### config.mk
export PLATFORM = asap7
export DESIGN_NAME = hazard_ctrl
export DESIGN_NICKNAME = d
export VERILOG_FILES = /design/src/rtl/hazard_pkg.sv /design/src/rtl/hazard_scoreboard.sv /design/src/rtl/hazard_ctrl.sv
export SDC_FILE = /design/constraint.sdc
export NUM_CORES = 1
export LEC_CHECK = 0
export BUFFER_PORTS_ARGS = -buffer_cell BUFx2_ASAP7_75t_R
export CAP_MARGIN = 0
export CORE_UTILIZATION = 52
export CORNER = TC
export CTS_BUF_LIST = BUFx8_ASAP7_75t_R
export DETAILED_ROUTE_END_ITERATION = 10
export MAX_ROUTING_LAYER = M5
export PLACE_DENSITY = 0.78
export REMOVE_ABC_BUFFERS = 1
export SLEW_MARGIN = 20
export SYNTH_ARGS = -nofsm -noshare
export SYNTH_HDL_FRONTEND = slang
export SYNTH_SLANG_ARGS = --single-unit
### constraint.sdc
# times in ps, capacitances in fF
create_clock -name clk -period 410 [get_ports clk]
set_clock_uncertainty 15 [all_clocks]
set_input_delay 20.5 -clock clk [delete_from_list [all_inputs] [get_ports clk]]
set_output_delay 20.5 -clock clk [all_outputs]
set_load 2 [all_outputs]
### src/rtl/hazard_pkg.sv
// Shared types and constants for the pipeline hazard controller.
package hazard_pkg;

  typedef enum logic [1:0] {
    FWD_NONE = 2'b00,
    FWD_W    = 2'b01,
    FWD_M    = 2'b10
  } fwd_sel_e;

  localparam logic [1:0] RESULT_LOAD = 2'b01;

  // Memory-stage hit wins over writeback-stage hit.
  function automatic fwd_sel_e fwd_select(input logic hit_m, input logic hit_w);
    if (hit_m) return FWD_M;
    if (hit_w) return FWD_W;
    return FWD_NONE;
  endfunction

endpackage

### src/rtl/hazard_scoreboard.sv
// Per-register pending bits for long-latency writes plus an outstanding-op count.
module hazard_scoreboard
  import hazard_pkg::*;
#(
  parameter int ADDR_W   = 5,
  parameter int MAX_PEND = 4,
  parameter int PW       = $clog2(MAX_PEND + 1)
) (
  input  logic                   clk,
  input  logic                   rst,
  input  logic                   issue_i,
  input  logic [ADDR_W-1:0]      issue_rd_i,
  input  logic                   done_i,
  input  logic [ADDR_W-1:0]      done_rd_i,
  output logic [2**ADDR_W-1:0]   pending_o,
  output logic [PW-1:0]          count_o,
  output logic                   full_o
);

  logic [2**ADDR_W-1:0] pending_q, pending_d;
  logic [PW-1:0]        count_q, count_d;
  logic                 do_issue, do_done, inc, dec;

  assign full_o   = (count_q == PW'(MAX_PEND));
  assign do_issue = issue_i && (issue_rd_i != '0) && !full_o;
  assign do_done  = done_i && pending_q[done_rd_i];
  // A re-issue to a register that is already pending (or completing in the same
  // cycle) keeps its single bit, so the count stays equal to the number of set bits.
  assign inc      = do_issue && !pending_q[issue_rd_i];
  assign dec      = do_done && !(do_issue && (issue_rd_i == done_rd_i));

  always_comb begin
    pending_d = pending_q;
    count_d   = count_q;
    if (do_done)  pending_d[done_rd_i]  = 1'b0;
    if (do_issue) pending_d[issue_rd_i] = 1'b1;
    pending_d[0] = 1'b0;
    if (inc && !dec)      count_d = count_q + PW'(1);
    else if (dec && !inc) count_d = count_q - PW'(1);
  end

  always_ff @(posedge clk or posedge rst) begin
    if (rst) begin
      pending_q <= '0;
      count_q   <= '0;
    end else begin
      pending_q <= pending_d;
      count_q   <= count_d;
    end
  end

  assign pending_o = pending_q;
  assign count_o   = count_q;

endmodule

### src/rtl/hazard_ctrl.sv
// Five-stage pipeline hazard unit: forwarding selects, load-use and scoreboard
// stalls, branch flushes, and a stall-cycle watchdog.
module hazard_ctrl
  import hazard_pkg::*;
#(
  parameter int ADDR_W   = 5,
  parameter int MAX_PEND = 4,
  parameter int CNT_W    = 8,
  parameter int WD_LIMIT = 200
) (
  input  logic                           clk,
  input  logic                           rst,
  input  logic [ADDR_W-1:0]              Rs1D,
  input  logic [ADDR_W-1:0]              Rs2D,
  input  logic [ADDR_W-1:0]              RdD,
  input  logic                           LongOpD,
  input  logic [ADDR_W-1:0]              Rs1E,
  input  logic [ADDR_W-1:0]              Rs2E,
  input  logic [ADDR_W-1:0]              RdE,
  input  logic [1:0]                     ResultSrcE,
  input  logic                           PCSrcE,
  input  logic                           LongIssueE,
  input  logic [ADDR_W-1:0]              RdM,
  input  logic                           RegWriteM,
  input  logic [ADDR_W-1:0]              RdW,
  input  logic                           RegWriteW,
  input  logic                           LongDoneW,
  input  logic [ADDR_W-1:0]              LongRdW,
  output logic                           StallF,
  output logic                           StallD,
  output logic                           FlushD,
  output logic                           FlushE,
  output logic [1:0]                     ForwardAE,
  output logic [1:0]                     ForwardBE,
  output logic [$clog2(MAX_PEND+1)-1:0]  PendCount,
  output logic [CNT_W-1:0]               StallCycles,
  output logic                           Watchdog
);

  localparam int          PW         = $clog2(MAX_PEND + 1);
  localparam logic [31:0] WD_LIMIT_U = WD_LIMIT;

  logic [2**ADDR_W-1:0] pending;
  logic                 sb_full;
  logic                 lw_stall, sb_stall, hazard_stall;
  logic [CNT_W-1:0]     stall_cycles_q, stall_cycles_d;
  logic                 watchdog_q, watchdog_d;

  hazard_scoreboard #(
    .ADDR_W   (ADDR_W),
    .MAX_PEND (MAX_PEND),
    .PW       (PW)
  ) u_scoreboard (
    .clk        (clk),
    .rst        (rst),
    .issue_i    (LongIssueE),
    .issue_rd_i (RdE),
    .done_i     (LongDoneW),
    .done_rd_i  (LongRdW),
    .pending_o  (pending),
    .count_o    (PendCount),
    .full_o     (sb_full)
  );

  assign ForwardAE = fwd_select((Rs1E != '0) && RegWriteM && (Rs1E == RdM),
                                (Rs1E != '0) && RegWriteW && (Rs1E == RdW));
  assign ForwardBE = fwd_select((Rs2E != '0) && RegWriteM && (Rs2E == RdM),
                                (Rs2E != '0) && RegWriteW && (Rs2E == RdW));

  assign lw_stall = (ResultSrcE == RESULT_LOAD) && (RdE != '0) &&
                    ((Rs1D == RdE) || (Rs2D == RdE));

  assign sb_stall = ((Rs1D != '0) && pending[Rs1D]) ||
                    ((Rs2D != '0) && pending[Rs2D]) ||
                    (LongOpD && pending[RdD]) ||
                    (LongOpD && sb_full);

  assign hazard_stall = lw_stall || sb_stall;

  // A taken branch discards the decode and execute contents, so stalling is moot.
  always_comb begin
    StallF = 1'b0;
    StallD = 1'b0;
    FlushD = 1'b0;
    FlushE = 1'b0;
    if (PCSrcE) begin
      FlushD = 1'b1;
      FlushE = 1'b1;
    end else begin
      StallF = hazard_stall;
      StallD = hazard_stall;
      FlushE = hazard_stall;
    end
  end

  always_comb begin
    stall_cycles_d = '0;
    if (StallD) begin
      if (stall_cycles_q != '1) stall_cycles_d = stall_cycles_q + CNT_W'(1);
      else                      stall_cycles_d = stall_cycles_q;
    end
    watchdog_d = watchdog_q || (32'(stall_cycles_d) == WD_LIMIT_U);
  end

  always_ff @(posedge clk or posedge rst) begin
    if (rst) begin
      stall_cycles_q <= '0;
      watchdog_q     <= 1'b0;
    end else begin
      stall_cycles_q <= stall_cycles_d;
      watchdog_q     <= watchdog_d;
    end
  end

  assign StallCycles = stall_cycles_q;
  assign Watchdog    = watchdog_q;

endmodule

**Yosys cells after proc, flatten, opt, wreduce, memory -nomap -nowiden**

Index checks and enable logic that the tools add are counted.

- Reductions and logical operators: 41
- Bitwise logic cells: 3
- $lt $le $gt $ge: 7
- Mux-type cells: 37
- Equal/unequal tests: 11
- $add $sub $neg: 3

Operator list:

| cell | count |
|---|---|
| 32-bit 2-to-1 mux | 2 |
| 5-bit equality test | 7 |
| 32-bit bitwise AND | 1 |
| 32-bit inverter | 1 |
| 32-bit OR | 1 |
| 5-bit by 6-bit < comparator with 1-bit output, second input constant | 5 |
| 1-bit binary-select mux with 5-bit select | 5 |
| 5-bit nonzero test | 5 |
| 1-bit logical AND | 24 |
| 1-bit 2-to-1 mux | 16 |
| 2-bit 2-to-1 mux | 8 |
| 8-bit 2-to-1 mux | 2 |
| 1-bit demux with 5-bit select | 2 |
| 5-bit by 1-bit greater-or-equal comparator with 1-bit output, second input constant | 2 |
| 8-bit by 1-bit adder with 8-bit output, second input constant | 1 |
| 8-bit equality test, second input constant | 1 |
| 8-bit inequality test, second input constant | 1 |
| 1-bit logical OR | 6 |
| 3-bit 2-to-1 mux | 2 |
| 1-bit zero test | 5 |
| 3-bit by 1-bit adder with 3-bit output, second input constant | 1 |
| 3-bit equality test, second input constant | 1 |
| 3-bit by 1-bit subtractor with 3-bit output, second input constant | 1 |
| 2-bit by 1-bit equality test with 1-bit output, second input constant | 1 |
| 2-bit nonzero test | 1 |

- Register bits: 43
- Output and inout port bits: 20
- Bits of input ports: 55

**Longest topological paths before layout**

Gate-level depths: netlist of the first run.

- Word-level depth: 11
- Mapped depth: 13
- Gate-level depth less buffers: 11

**Hierarchy**

From an unflattened synthesis of the first run, not the netlist that was laid out.

- Cells, all modules: 625
- Area total of the unflattened synthesis: 72.113 sq um

By module, submodules not included:

| module | area an instance (sq um) | cells an instance | instances | seq. area each (sq um) |
|---|---|---|---|---|
| hazard_scoreboard | 41.174 | 332 | 1 | 12.889 |
| hazard_ctrl | 30.939 | 293 | 1 | 3.412 |

**Worst setup path before layout of the first run**

OpenSTA, ideal clock, no wires.

- Path type: flip-flop to flip-flop
- Start point: register u_scoreboard.count_q[1], in the netlist u_scoreboard.count_o[1]
- End point: register u_scoreboard.count_q[2], in the netlist u_scoreboard.count_o[2]
- Data arrival time: 377.7 ps
- Clock period less this slack: 421.0 ps
- Stages on the path, launching flop included: 13
- Buffers on the path: 1
- Path slack: -11.0 ps
- Path through: DFFASRHQNx1 > NAND2x1 > OA21x2 > BUFx2 > OAI21x1 > OR5x1 > OR3x1 > AOI21x1 > INVx1 > FAx1 > AND4x1 > AO21x1 > XNOR2x1

- Word-level cells in the longest chain between the ends: 9
- Elaborated cells between the ends (all ways): 16
- Those cells by class: add/sub (2); eq/ne (1); mux (2); reduce/logical (11)

Ends and longest elaborated chain:

| item | line | RTL |
|---|---|---|
| from (decl) | hazard_scoreboard.sv:21 | `logic [PW-1:0] count_q, count_d;` |
| from (signal assigned) | hazard_scoreboard.sv:48 | `count_q <= count_d;` |
| 3-bit equality test | hazard_scoreboard.sv:24 | `assign full_o = (count_q == PW'(MAX_PEND));` |
| 1-bit zero test | hazard_scoreboard.sv:25 | `assign do_issue = issue_i && (issue_rd_i != '0) && !full_o;` |
| 1-bit logical AND | hazard_scoreboard.sv:25 |  |
| 1-bit logical AND | hazard_scoreboard.sv:30 | `assign dec = do_done && !(do_issue && (issue_rd_i == done_rd_i));` |
| 1-bit zero test | hazard_scoreboard.sv:30 |  |
| 1-bit logical AND | hazard_scoreboard.sv:30 |  |
| 1-bit zero test | hazard_scoreboard.sv:38 | `if (inc && !dec) count_d = count_q + PW'(1);` |
| 1-bit logical AND | hazard_scoreboard.sv:38 |  |
| 3-bit 2-to-1 mux / 2-bit nonzero test (equally long branches) | -- |  |

Several ways; a longest one is shown, not always the timed one. The select of a mux whose other input is x is not followed.
A chain may end at the register's enable or synchronous reset.

**Final worst setup path of the first run**

- Start point: register u_scoreboard.pending_q[21], in the netlist u_scoreboard.pending_o[21]
- End point: output FlushE

- Word-level cells in the longest chain between the ends: 8
- Elaborated cells between the ends (all ways): 14
- Those cells by class: mux (7); reduce/logical (7)

Ends and longest elaborated chain:

| item | line | RTL |
|---|---|---|
| from (decl) | hazard_scoreboard.sv:20 | `logic [2**ADDR_W-1:0] pending_q, pending_d;` |
| from (signal assigned) | hazard_scoreboard.sv:47 | `pending_q <= pending_d;` |
| 1-bit binary-select mux with 5-bit select, on equally long branches | hazard_ctrl.sv:73, hazard_ctrl.sv:74 |  |
| 1-bit 2-to-1 mux, on equally long branches | hazard_ctrl.sv:73, hazard_ctrl.sv:74 |  |
| 1-bit logical AND, on equally long branches | hazard_ctrl.sv:73, hazard_ctrl.sv:74 |  |
| 1-bit logical OR | hazard_ctrl.sv:73 | `assign sb_stall = ((Rs1D != '0) && pending[Rs1D]) \|\|` |
| 1-bit logical OR * | hazard_ctrl.sv:74 | `((Rs2D != '0) && pending[Rs2D]) \|\|` |
| 1-bit logical OR * | hazard_ctrl.sv:75 | `(LongOpD && pending[RdD]) \|\|` |
| 1-bit logical OR * | hazard_ctrl.sv:78 | `assign hazard_stall = lw_stall \|\| sb_stall;` |
| 1-bit 2-to-1 mux * | hazard_ctrl.sv:86 | `if (PCSrcE) begin` |
| to (decl) | hazard_ctrl.sv:32 | `output logic FlushE,` |

Every way passes the cells marked *; elsewhere a longest branch is shown, timed or not. The select of a mux whose other input is x is not followed.

==> results_dict.tcl, run 1 <==
set metrics [dict create \
    status "complete, but fails checks" \
    violations "setup timing" \
    critPathMaxFanout 3 \
    grt_pass1_vias 5534 \
    dr.first_iter.drc_count 148 \
    cts.sinks 43 \
    grt_pass1_wl_um 2808 \
    hold_viol 0 \
    holdWs_ps 9.673 \
    cpPeakStageDelay_ps 67 \
    placed_cell_area_um2 78.53 \
    die_area_um2 179.9 \
    clkLatencyLatePin_ps 49 \
    clkTransAtPathRegs_ps 17 \
    synth-seq-cells 43 \
    fin_tns_setup_ps -24.24 \
    fillers 707 \
    multi_input_area_um2 44.35 \
    synth_xor_xnor_area_share_pct 9.255 \
    place.gp.congestion 0.6809 \
    ys_types 35 \
    timing.reg2reg.setup_slack_ps -3 \
    route.m3.wl_um 871 \
    synth_common_cells "NAND2x1, INVx1, OA211x2, DFFASRHQNx1, AND3x1" \
    yosysWarnings 1 \
    final_nets 794 \
    rsz0062_at_grt "true" \
    synth_comb_area_leader "compound AO/OA/AOI/OAI gates" \
    placementRows 41 \
    area.growth.synth_to_final_pct 21.39 \
    drive_gt1_share_pct 42.35 \
    root_buffer "BUFx8" \
    grt_usage_pct 16.07 \
    synth.most_common_cell "NAND2x1" \
    final_area_um2 82.23 \
    cts-buffers-inserted 5 \
    finalPower_mw 0.6135 \
    clockBufferDepth 2 \
    drcViolationCount 0 \
    hp-class "input pin to register" \
    drv_cap 0 \
    fp.dieH_um 13.41 \
    crit_path_top_delay_cell "DFFASRHQNx1" \
    synth_area_leaders "DFFASRHQNx1, OA211x2, NAND2x1" \
    io_buffers 74 \
    end_kind "primary output" \
    crit_chain "BUFx3, NAND2x1, OA211x2, OA21x2, OA211x2, OR3x1, OR5x1, OR2x2, BUFx6f" \
    ys.flop_type "DFFASRHQNx1" \
    async_reset_ff_share_pct 100.0 \
    die_w_um 13.41 \
    wirelength_um 1817 \
    syn_avg_cell_area_um2 0.1176 \
    drtAntennaViolNets 0 \
    start_util_pct 53.96 \
    start_kind "register" \
    grt_overflow 0 \
    critical_path.most_common_cell "OA211x2" \
    dr.max_layer_used "M5" \
    first_pass_iters 4 \
    finalSetupViolCount 4 \
    seqCellArea_um2 16.30 \
    crit_type "register to primary output" \
    yosys.area_share.simple_pct 27.36 \
    p_leak_nw 64.07 \
    synth_top_cell_area_share_pct 24.06 \
    vias 6211 \
    syn_inst 576 \
    worstPathRequired_ps 375 \
    antennaDiodeCount 0 \
    viasPerCell 7.565 \
    fmax_ghz 2.397 \
    netlist_area_um2 67.74 \
    io_pins 75 \
    route.m4.wl_um 287 \
    tightestPinTransition_ps 136.9 \
    final.min_clock_period_ps 417.2 \
    synthAdderAreaFrac_pct 0.3013 \
    fin_cells 821 \
    max-vdd-ir-drop_v 0.002806 \
    synth_seq_area_share_pct 24.06 \
    synth-compound-area-share_pct 28.56 \
    cts_tree "built" \
    htree_levels 2 \
    final_core_util_pct 65.51 \
    fin_ws_ps -7.192 \
    m2_length_um 614 \
    slew_headroom_pct 57.23 \
    p_per_area_mw_per_mm2 7460 \
    core_area_um2 125.5 \
    drv_slew 0 \
    dp_cells 785 \
    dp_hpwl_um 1416 \
    wl_per_cell_um 2.213 \
    fin_crit_sh_pct 101.8 \
    grt_max_degree 44 \
    synth_top_area_cell "DFFASRHQNx1" \
    crit_arrival_ps 382 \
    dp_slack_ps 4.588 \
]
routing by layer:
layer	vias up	GRT usage, %
M1	2288	-
M2	3284	29.02
M3	584	24.60
M4	55	3.723
M5	0	2.632
M6	0	-
M7	-	-
flip-flops by register name, summed over array words and instances, names as in the netlist:
| signal | cells |
|---|---|
| u_scoreboard.count_o | 3 |
| Watchdog | 1 |
| u_scoreboard.pending_o | 31 |
| StallCycles | 8 |
placed cells by master, fill, tap and decap left out, drive strengths merged, types with 4 or more instances in the layout:
master     Yosys  final
AND2          14     14
AND3          37     37
AND4          10     10
AND5           4      4
AO21          36     36
AO32           7      7
AOI21          5      5
BUF           44    162
DFFASRHQN     43     43
INV           72     75
NAND2         86     86
NOR2          13     13
OA21          18     18
OA211         71     71
OAI21         14     14
OAI22         15     15
OR2            4      4
OR3           26     26
OR4            6      6
OR5            4      4
TIEHI          1     43
XNOR2         34     34
XOR2           5      5
where the power goes:
group / internal [mW] / switching, mW / leakage [nW]
combinational: 0.184 / 0.168 / 54.8
sequential: 0.151 / 0.0227 / 7.90
clock: 0.0439 / 0.0438 / 1.37
final timing paths:
kind                                       startpoint                          to  cells after the start
min                                            RdE[2]   u_scoreboard.pending_o[9]                      3
max reg2reg                u_scoreboard.pending_o[11]     u_scoreboard.count_o[2]                     13
min in group asynchronous                         rst   u_scoreboard.pending_o[2]                      4
max in group asynchronous                         rst  u_scoreboard.pending_o[27]                      4
max                        u_scoreboard.pending_o[21]                      FlushE                      9
min reg2reg                u_scoreboard.pending_o[22]  u_scoreboard.pending_o[22]                      1
kinds of logic after synthesis:
family,Yosys count
and+or+nand+nor,205
AOI/OAI and AO/OA,171
buffers and inverters,116
DFF,43
xor gates and xnor gates,39
adders and majority gates,1
other,1
cell type report:
| type | count | share of cell area, % |
|---|---|---|
| repair buffers | 157 | 15.89 |
| multi-input cells | 416 | 53.94 |
| clock inverters | 3 | 0.2305 |
| tie cells | 43 | 2.287 |
| flip-flops and latches | 43 | 19.82 |
| inverters | 72 | 3.865 |
| clock buffers | 5 | 1.064 |
| well taps | 82 | 2.908 |
timing repair:
item / in CTS / in global routing
endpoints found under the hold margin: 7 / 0
gates resized for setup: 8 / 1
hold buffers: 3 / 0
gates cloned: 0 / 0
pin swaps: 6 / 6
setup buffers: 23 / 2
setup endpoints to repair: 3 / 4
critical path: cells and delay by family, from the launching register on:
family	cells	cell delay [ps]
compound gates	3	93
simple gates	4	124
buf+inv	2	45
flops	1	67
Power figures use the tool's default switching activity.
==> run 2: changes to the inputs <==
Settings changed: BUFFER_PORTS_ARGS -buffer_cell BUFx2_ASAP7_75t_R to default, DONT_BUFFER_PORTS from default to 1, PLACE_DENSITY 0.78 to 0.72, RECOVER_POWER from default to 100.
==> run 2 against run 1 <==
The run ends with slew limit unresolved. Total power fell by 5.5%. Global-route usage barely moved. Critical path depth fell by 1. Clock power fell by 3.4%. Critical endpoint is now StallF. Hold slack got worse by 8.5 ps. Register-to-register slack improved by 6 ps. Largest cell class unchanged. Cell count fell by 9.0%. Critical path type unchanged. Combinational power fell by 10%. First-iteration DRC count fell by 0.68%.
==> results_dict.tcl, run 2 (synthesis gave the netlist of run 1 again) <==
set metrics [dict create \
    final_core_util_pct 60.65 \
    grt_pass1_vias 5248 \
    fin_crit_sh_pct 99.80 \
    crit_path_top_delay_cell "DFFASRHQNx1" \
    tightestPinTransition_ps 378.1 \
    io_buffers 0 \
    cts-buffers-inserted 5 \
    wirelength_um 1860 \
    p_leak_nw 56.74 \
    antennaDiodeCount 0 \
    viasPerCell 7.900 \
    die_area_um2 179.9 \
    rsz0062_at_grt "true" \
    critical_path.most_common_cell "OA211x2" \
    clockBufferDepth 2 \
    worstPathRequired_ps 375 \
    drtAntennaViolNets 0 \
    dp_hpwl_um 1354 \
    holdPathStages 3 \
    grt_max_degree 43 \
    first_pass_iters 4 \
    grt_overflow 0 \
    final.min_clock_period_ps 409.2 \
    placementRows 41 \
    cts.repair.resized 0 \
    drv_slew 43 \
    crit_arrival_ps 374 \
    grt_usage_pct 16.04 \
    htree_levels 2 \
    die_w_um 13.41 \
    finalPower_mw 0.5797 \
    grt_pass1_wl_um 2774 \
    status "complete, but fails checks" \
    timing.reg2reg.setup_slack_ps 3 \
    end_kind "primary output" \
    cts.sinks 43 \
    wl_per_cell_um 2.490 \
    area.growth.synth_to_final_pct 12.40 \
    core_area_um2 125.5 \
    finalSetupViolCount 0 \
    fmax_ghz 2.444 \
    cts_tree "built" \
    cpPeakStageDelay_ps 74 \
    clkLatencyLatePin_ps 50 \
    holdWs_ps 1.222 \
    drive_gt1_share_pct 35.79 \
    start_kind "register" \
    fillers 724 \
    mostFrequentLayoutCell "NAND2x1" \
    max-vdd-ir-drop_v 0.002775 \
    hold_viol 0 \
    hp-class "input pin to register" \
    start_util_pct 53.96 \
    slew_headroom_pct -18.14 \
    root_buffer "BUFx8" \
    placed_cell_area_um2 71.57 \
    crit_chain "BUFx3, NAND2x1, OA211x2, OR4x1, AND3x1, OA211x2, OR5x1, AND2x4" \
    io_pins 75 \
    route.m4.wl_um 294 \
    drv_cap 0 \
    vias 5901 \
    m2_length_um 629 \
    route.m3.wl_um 868 \
    place.gp.congestion 0.6745 \
    worst-r2r-cell-count 12 \
    largest_reg_flops 31 \
    violations "slew limit" \
    final_area_um2 76.14 \
    crit_type "register to primary output" \
    final_nets 721 \
    dr.first_iter.drc_count 147 \
    critPathMaxFanout 5 \
    drcViolationCount 0 \
    clkTransAtPathRegs_ps 18 \
    final_cell_mix "NAND2x1, INVx1, OA211x2, BUFx3" \
    p_per_area_mw_per_mm2 7615 \
    fp.dieH_um 13.41 \
]
run 2: final timing paths:
kind                                       startpoint                         end
setup / recovery           u_scoreboard.pending_o[17]                      StallF
hold / removal                             LongRdW[2]  u_scoreboard.pending_o[23]
setup reg to reg           u_scoreboard.pending_o[15]     u_scoreboard.count_o[2]
hold reg to reg            u_scoreboard.pending_o[22]  u_scoreboard.pending_o[22]
max in group asynchronous                         rst  u_scoreboard.pending_o[12]
min in group asynchronous                         rst   u_scoreboard.pending_o[5]
run 2: where the power goes:
group	switching [mW]	internal [mW]
logic	0.141	0.174
clock network	0.0416	0.0431
registers	0.0279	0.152
total	0.211	0.369
run 2: through the flow:
stage	TNS, ps	std cells	setup slack [ps]
final	0	747	0.8401
after global routing	-22.34	747	-6.200
after CTS	0	725	0.9279
after detailed placement	0	695	2.752
after global placement	0	695	11.23
after floorplan	-13.74	574	-13.74
run 2: timing repair:
item | in CTS | in global routing
pin swaps | 0 | 18
hold buffers | 20 | 0
gates cloned | 0 | 1
endpoints found under the setup margin | 3 | 4
endpoints found under the hold margin | 80 | 0
setup buffers | 3 | 21
run 2: critical path, delay by kind of cell, from the launching register on:
family                 cells  cell delay [ps]
DFF                        1               74
and+or+nand+nor            5              151
buffers and inverters      1               30
AOI/OAI and AO/OA          2               66
run 2: cell type report:
type,instances,area (um2),area share [%]
flip-flops and latches,43,16.30,21.41
tie cells,43,1.881,2.470
multi-input cells,417,44.44,58.37
well taps,82,2.391,3.141
clock inverters,2,0.1166,0.1532
clock buffers,5,0.8748,1.149
inverters,72,3.164,4.155
repair buffers,83,6.969,9.154
run 2: metal layers:
| metal | track usage, % | part of all wire [%] | vias up |
|---|---|---|---|
| M7 | - | 0 | - |
| M6 | - | 0 | 0 |
| M5 | 2.864 | 3.7 | 0 |
| M4 | 4.213 | 16 | 60 |
| M3 | 24.39 | 47 | 547 |
| M2 | 28.51 | 34 | 3152 |
| M1 | - | - | 2142 |
==> run 3: changes to the inputs <==
--- a/config.mk
+++ b/config.mk
@@ -10,3 +10,2 @@
 export CORNER = TC
-export CTS_BUF_LIST = BUFx8_ASAP7_75t_R
 export DETAILED_ROUTE_END_ITERATION = 10
@@ -20,2 +19,4 @@
 export SYNTH_HDL_FRONTEND = slang
+export SYNTH_HIERARCHICAL = 1
+export SYNTH_MINIMUM_KEEP_SIZE = 0
 export SYNTH_SLANG_ARGS = --single-unit
==> constraint.sdc (replaced) <==
# times in ps, capacitances in fF
create_clock -name clk -period 410 [get_ports clk]
set_clock_uncertainty 15 [all_clocks]
set_input_delay 61.5 -clock clk [delete_from_list [all_inputs] [get_ports clk]]
set_output_delay 61.5 -clock clk [all_outputs]
set_load 2 [all_outputs]
==> run 3 against run 2 <==
Highest routed layer unchanged. Maximum frequency decreased by 7.5%. Global-route usage shrank 1.0 points. Wire length down 1.5%. Largest power group unchanged. Largest cell class unchanged. Via count rose by 2.5%. The run ends with setup timing unresolved. Cell count up 3.3%. Worst setup slack got worse by 33 ps.
==> results_dict.tcl, run 3 <==
set metrics [dict create \
    final_nets 741 \
    viasPerCell 7.835 \
    p_per_area_mw_per_mm2 7879 \
    final.min_clock_period_ps 442.2 \
    drcViolationCount 0 \
    finalPower_mw 0.6130 \
    grt_max_degree 37 \
    synth_common_cells "INVx1, AO21x1, NAND2x1, OA211x2, DFFASRHQNx1" \
    rsz0062_at_grt "true" \
    wirelength_um 1832 \
    cts-buffers-inserted 5 \
    die_w_um 13.78 \
    fin_crit_sh_pct 107.9 \
    drv_cap 0 \
    dp_hpwl_um 1446 \
    grt_overflow 0 \
    htree_levels 2 \
    synth_top_cell_area_share_pct 22.60 \
    worstPathRequired_ps 334 \
    root_buffer "BUFx4" \
    ys.flop_type "DFFASRHQNx1" \
    cts.sinks 43 \
    tightestPinTransition_ps 168.6 \
    violations "setup timing" \
    finalSetupViolCount 4 \
    clkLatencyLatePin_ps 58 \
    io_buffers 0 \
    syn_inst 625 \
    synth_seq_area_share_pct 22.60 \
    crit_type "register to primary output" \
    ys_types 42 \
    drive_gt1_share_pct 32.80 \
    dp_slack_ps 0.7180 \
    hp-class "input pin to async pin" \
    grt_pass1_wl_um 2832 \
    async_reset_ff_share_pct 100.0 \
    grt_usage_pct 15.04 \
    fp.dieH_um 13.78 \
    fmax_ghz 2.261 \
    clkTransAtPathRegs_ps 25 \
    placementRows 43 \
    vias 6049 \
    yosysWarnings 33 \
    synth.most_common_cell "INVx1" \
    syn_avg_cell_area_um2 0.1154 \
    place.gp.congestion 0.7517 \
    cts_tree "built" \
    fillers 770 \
    crit_arrival_ps 366 \
    synth-seq-cells 43 \
    start_kind "register" \
    area.growth.synth_to_final_pct 7.885 \
    synth_area_leaders "DFFASRHQNx1, AO21x1, NAND2x1" \
    dr.first_iter.drc_count 153 \
    drv_slew 0 \
    max-vdd-ir-drop_v 0.002802 \
    fin_tns_setup_ps -98.97 \
    end_kind "primary output" \
    holdWs_ps 6.533 \
    antennaDiodeCount 0 \
    synth_top_area_cell "DFFASRHQNx1" \
    io_pins 75 \
    start_util_pct 53.01 \
    grt_pass1_vias 5426 \
    die_area_um2 189.8 \
    slew_headroom_pct 47.31 \
    critPathMaxFanout 5 \
    wl_per_cell_um 2.373 \
    p_leak_nw 56.10 \
    mostFrequentLayoutCell "INVx1" \
    netlist_area_um2 72.11 \
    hold_viol 0 \
    fin_ws_ps -32.19 \
    drtAntennaViolNets 0 \
    clockBufferDepth 2 \
    final_cell_mix "INVx1, NAND2x1, AO21x1, OA211x2" \
    status "complete, but fails checks" \
    core_area_um2 136.0 \
    largest_reg_flops 31 \
    first_pass_iters 4 \
]
run 3: changes by cell type after synthesis, sizes merged, moves of 21 or more:
cell   previous run  this run
INV              72       100
AO21             36        63
OA211            71        47
AND2             14        35
NAND2            86        65
run 3: layout make-up:
class	instances	area [um2]	share of cell area (%)
Multi-Input combinational cell	444	47.30	60.79
Timing Repair Buffer	47	3.980	5.116
Inverter	100	4.666	5.997
Tap cell	86	2.508	3.223
Tie cell	44	1.925	2.474
Sequential cell	43	16.30	20.95
Clock buffer	8	1.123	1.443
run 3: through the flow:
stage	instances	area (um2)	util, %
floorplan	630	70.13	-
global placement	744	75.09	55.19
detailed placement	744	75.09	55.19
CTS	771	77.96	57.30
global route	772	77.80	57.19
finish	772	77.80	57.19
run 3: worst max-delay path, stage by stage, from the launching register on:
cell,delay (ps)
DFFASRHQNx1,65
BUFx3,26
INVx2,12
NAND2x1,9
OA211x2,34
OR4x1,40
OA211x2,40
OAI22x1,12
OR4x1,28
OA21x2,39
run 3: cells by family (layout without fill, tap and decap cells):
group,Yosys count,in the layout,share of synthesized area [%]
adders and majority gates,1,1,0.2831
DFF,43,43,22.60
xor gates and xnor gates,38,38,8.492
AOI/OAI and AO/OA,190,191,28.83
and+or+nand+nor,214,214,28.16
buffers and inverters,136,155,11.44
other,3,44,0.1820
run 3: what timing repair did:
| action | CTS | global route |
|---|---|---|
| setup buffers | 16 | 2 |
| hold buffers | 5 | 0 |
| cloned | 1 | 0 |
| pin swaps | 8 | 25 |
| hold endpoints to repair | 11 | 0 |
| endpoints found under the setup margin | 3 | 4 |
| resized for setup | 10 | 3 |
run 3: power by group:
part	leakage, nW	switching [mW]	total (mW)	internal [mW]
Combinational	46.7	0.165	0.336	0.171
Clock	1.52	0.0408	0.0934	0.0526
Sequential	7.91	0.0280	0.183	0.155
Total	56.1	0.234	0.613	0.379
run 3: final timing paths:
path / depth (start not counted) / start / to / slack [ps]
setup reg to reg: 12 / u_scoreboard/pending_o[3] / u_scoreboard/count_o[2] / -8
hold / removal: 3 / rst / StallCycles[6] / 7
max in group asynchronous: 2 / rst / u_scoreboard/pending_o[7] / 321
hold reg to reg: 1 / Watchdog / Watchdog / 40
min in group clk: 2 / RdE[2] / u_scoreboard/pending_o[6] / 7
setup / recovery: 9 / u_scoreboard/pending_o[6] / StallD / -32
run 3: routing by layer:
metal | wire length, um | global-route usage [%] | part of all wire, % | vias up
M4 | 252 | 3.977 | 14 | 65
M5 | 79 | 3.394 | 4.3 | 0
M6 | 0 | - | 0 | 0
M3 | 919 | 24.30 | 50 | 530
M7 | 0 | - | 0 | -
M1 | - | - | - | 2227
M2 | 581 | 24.37 | 32 | 3227
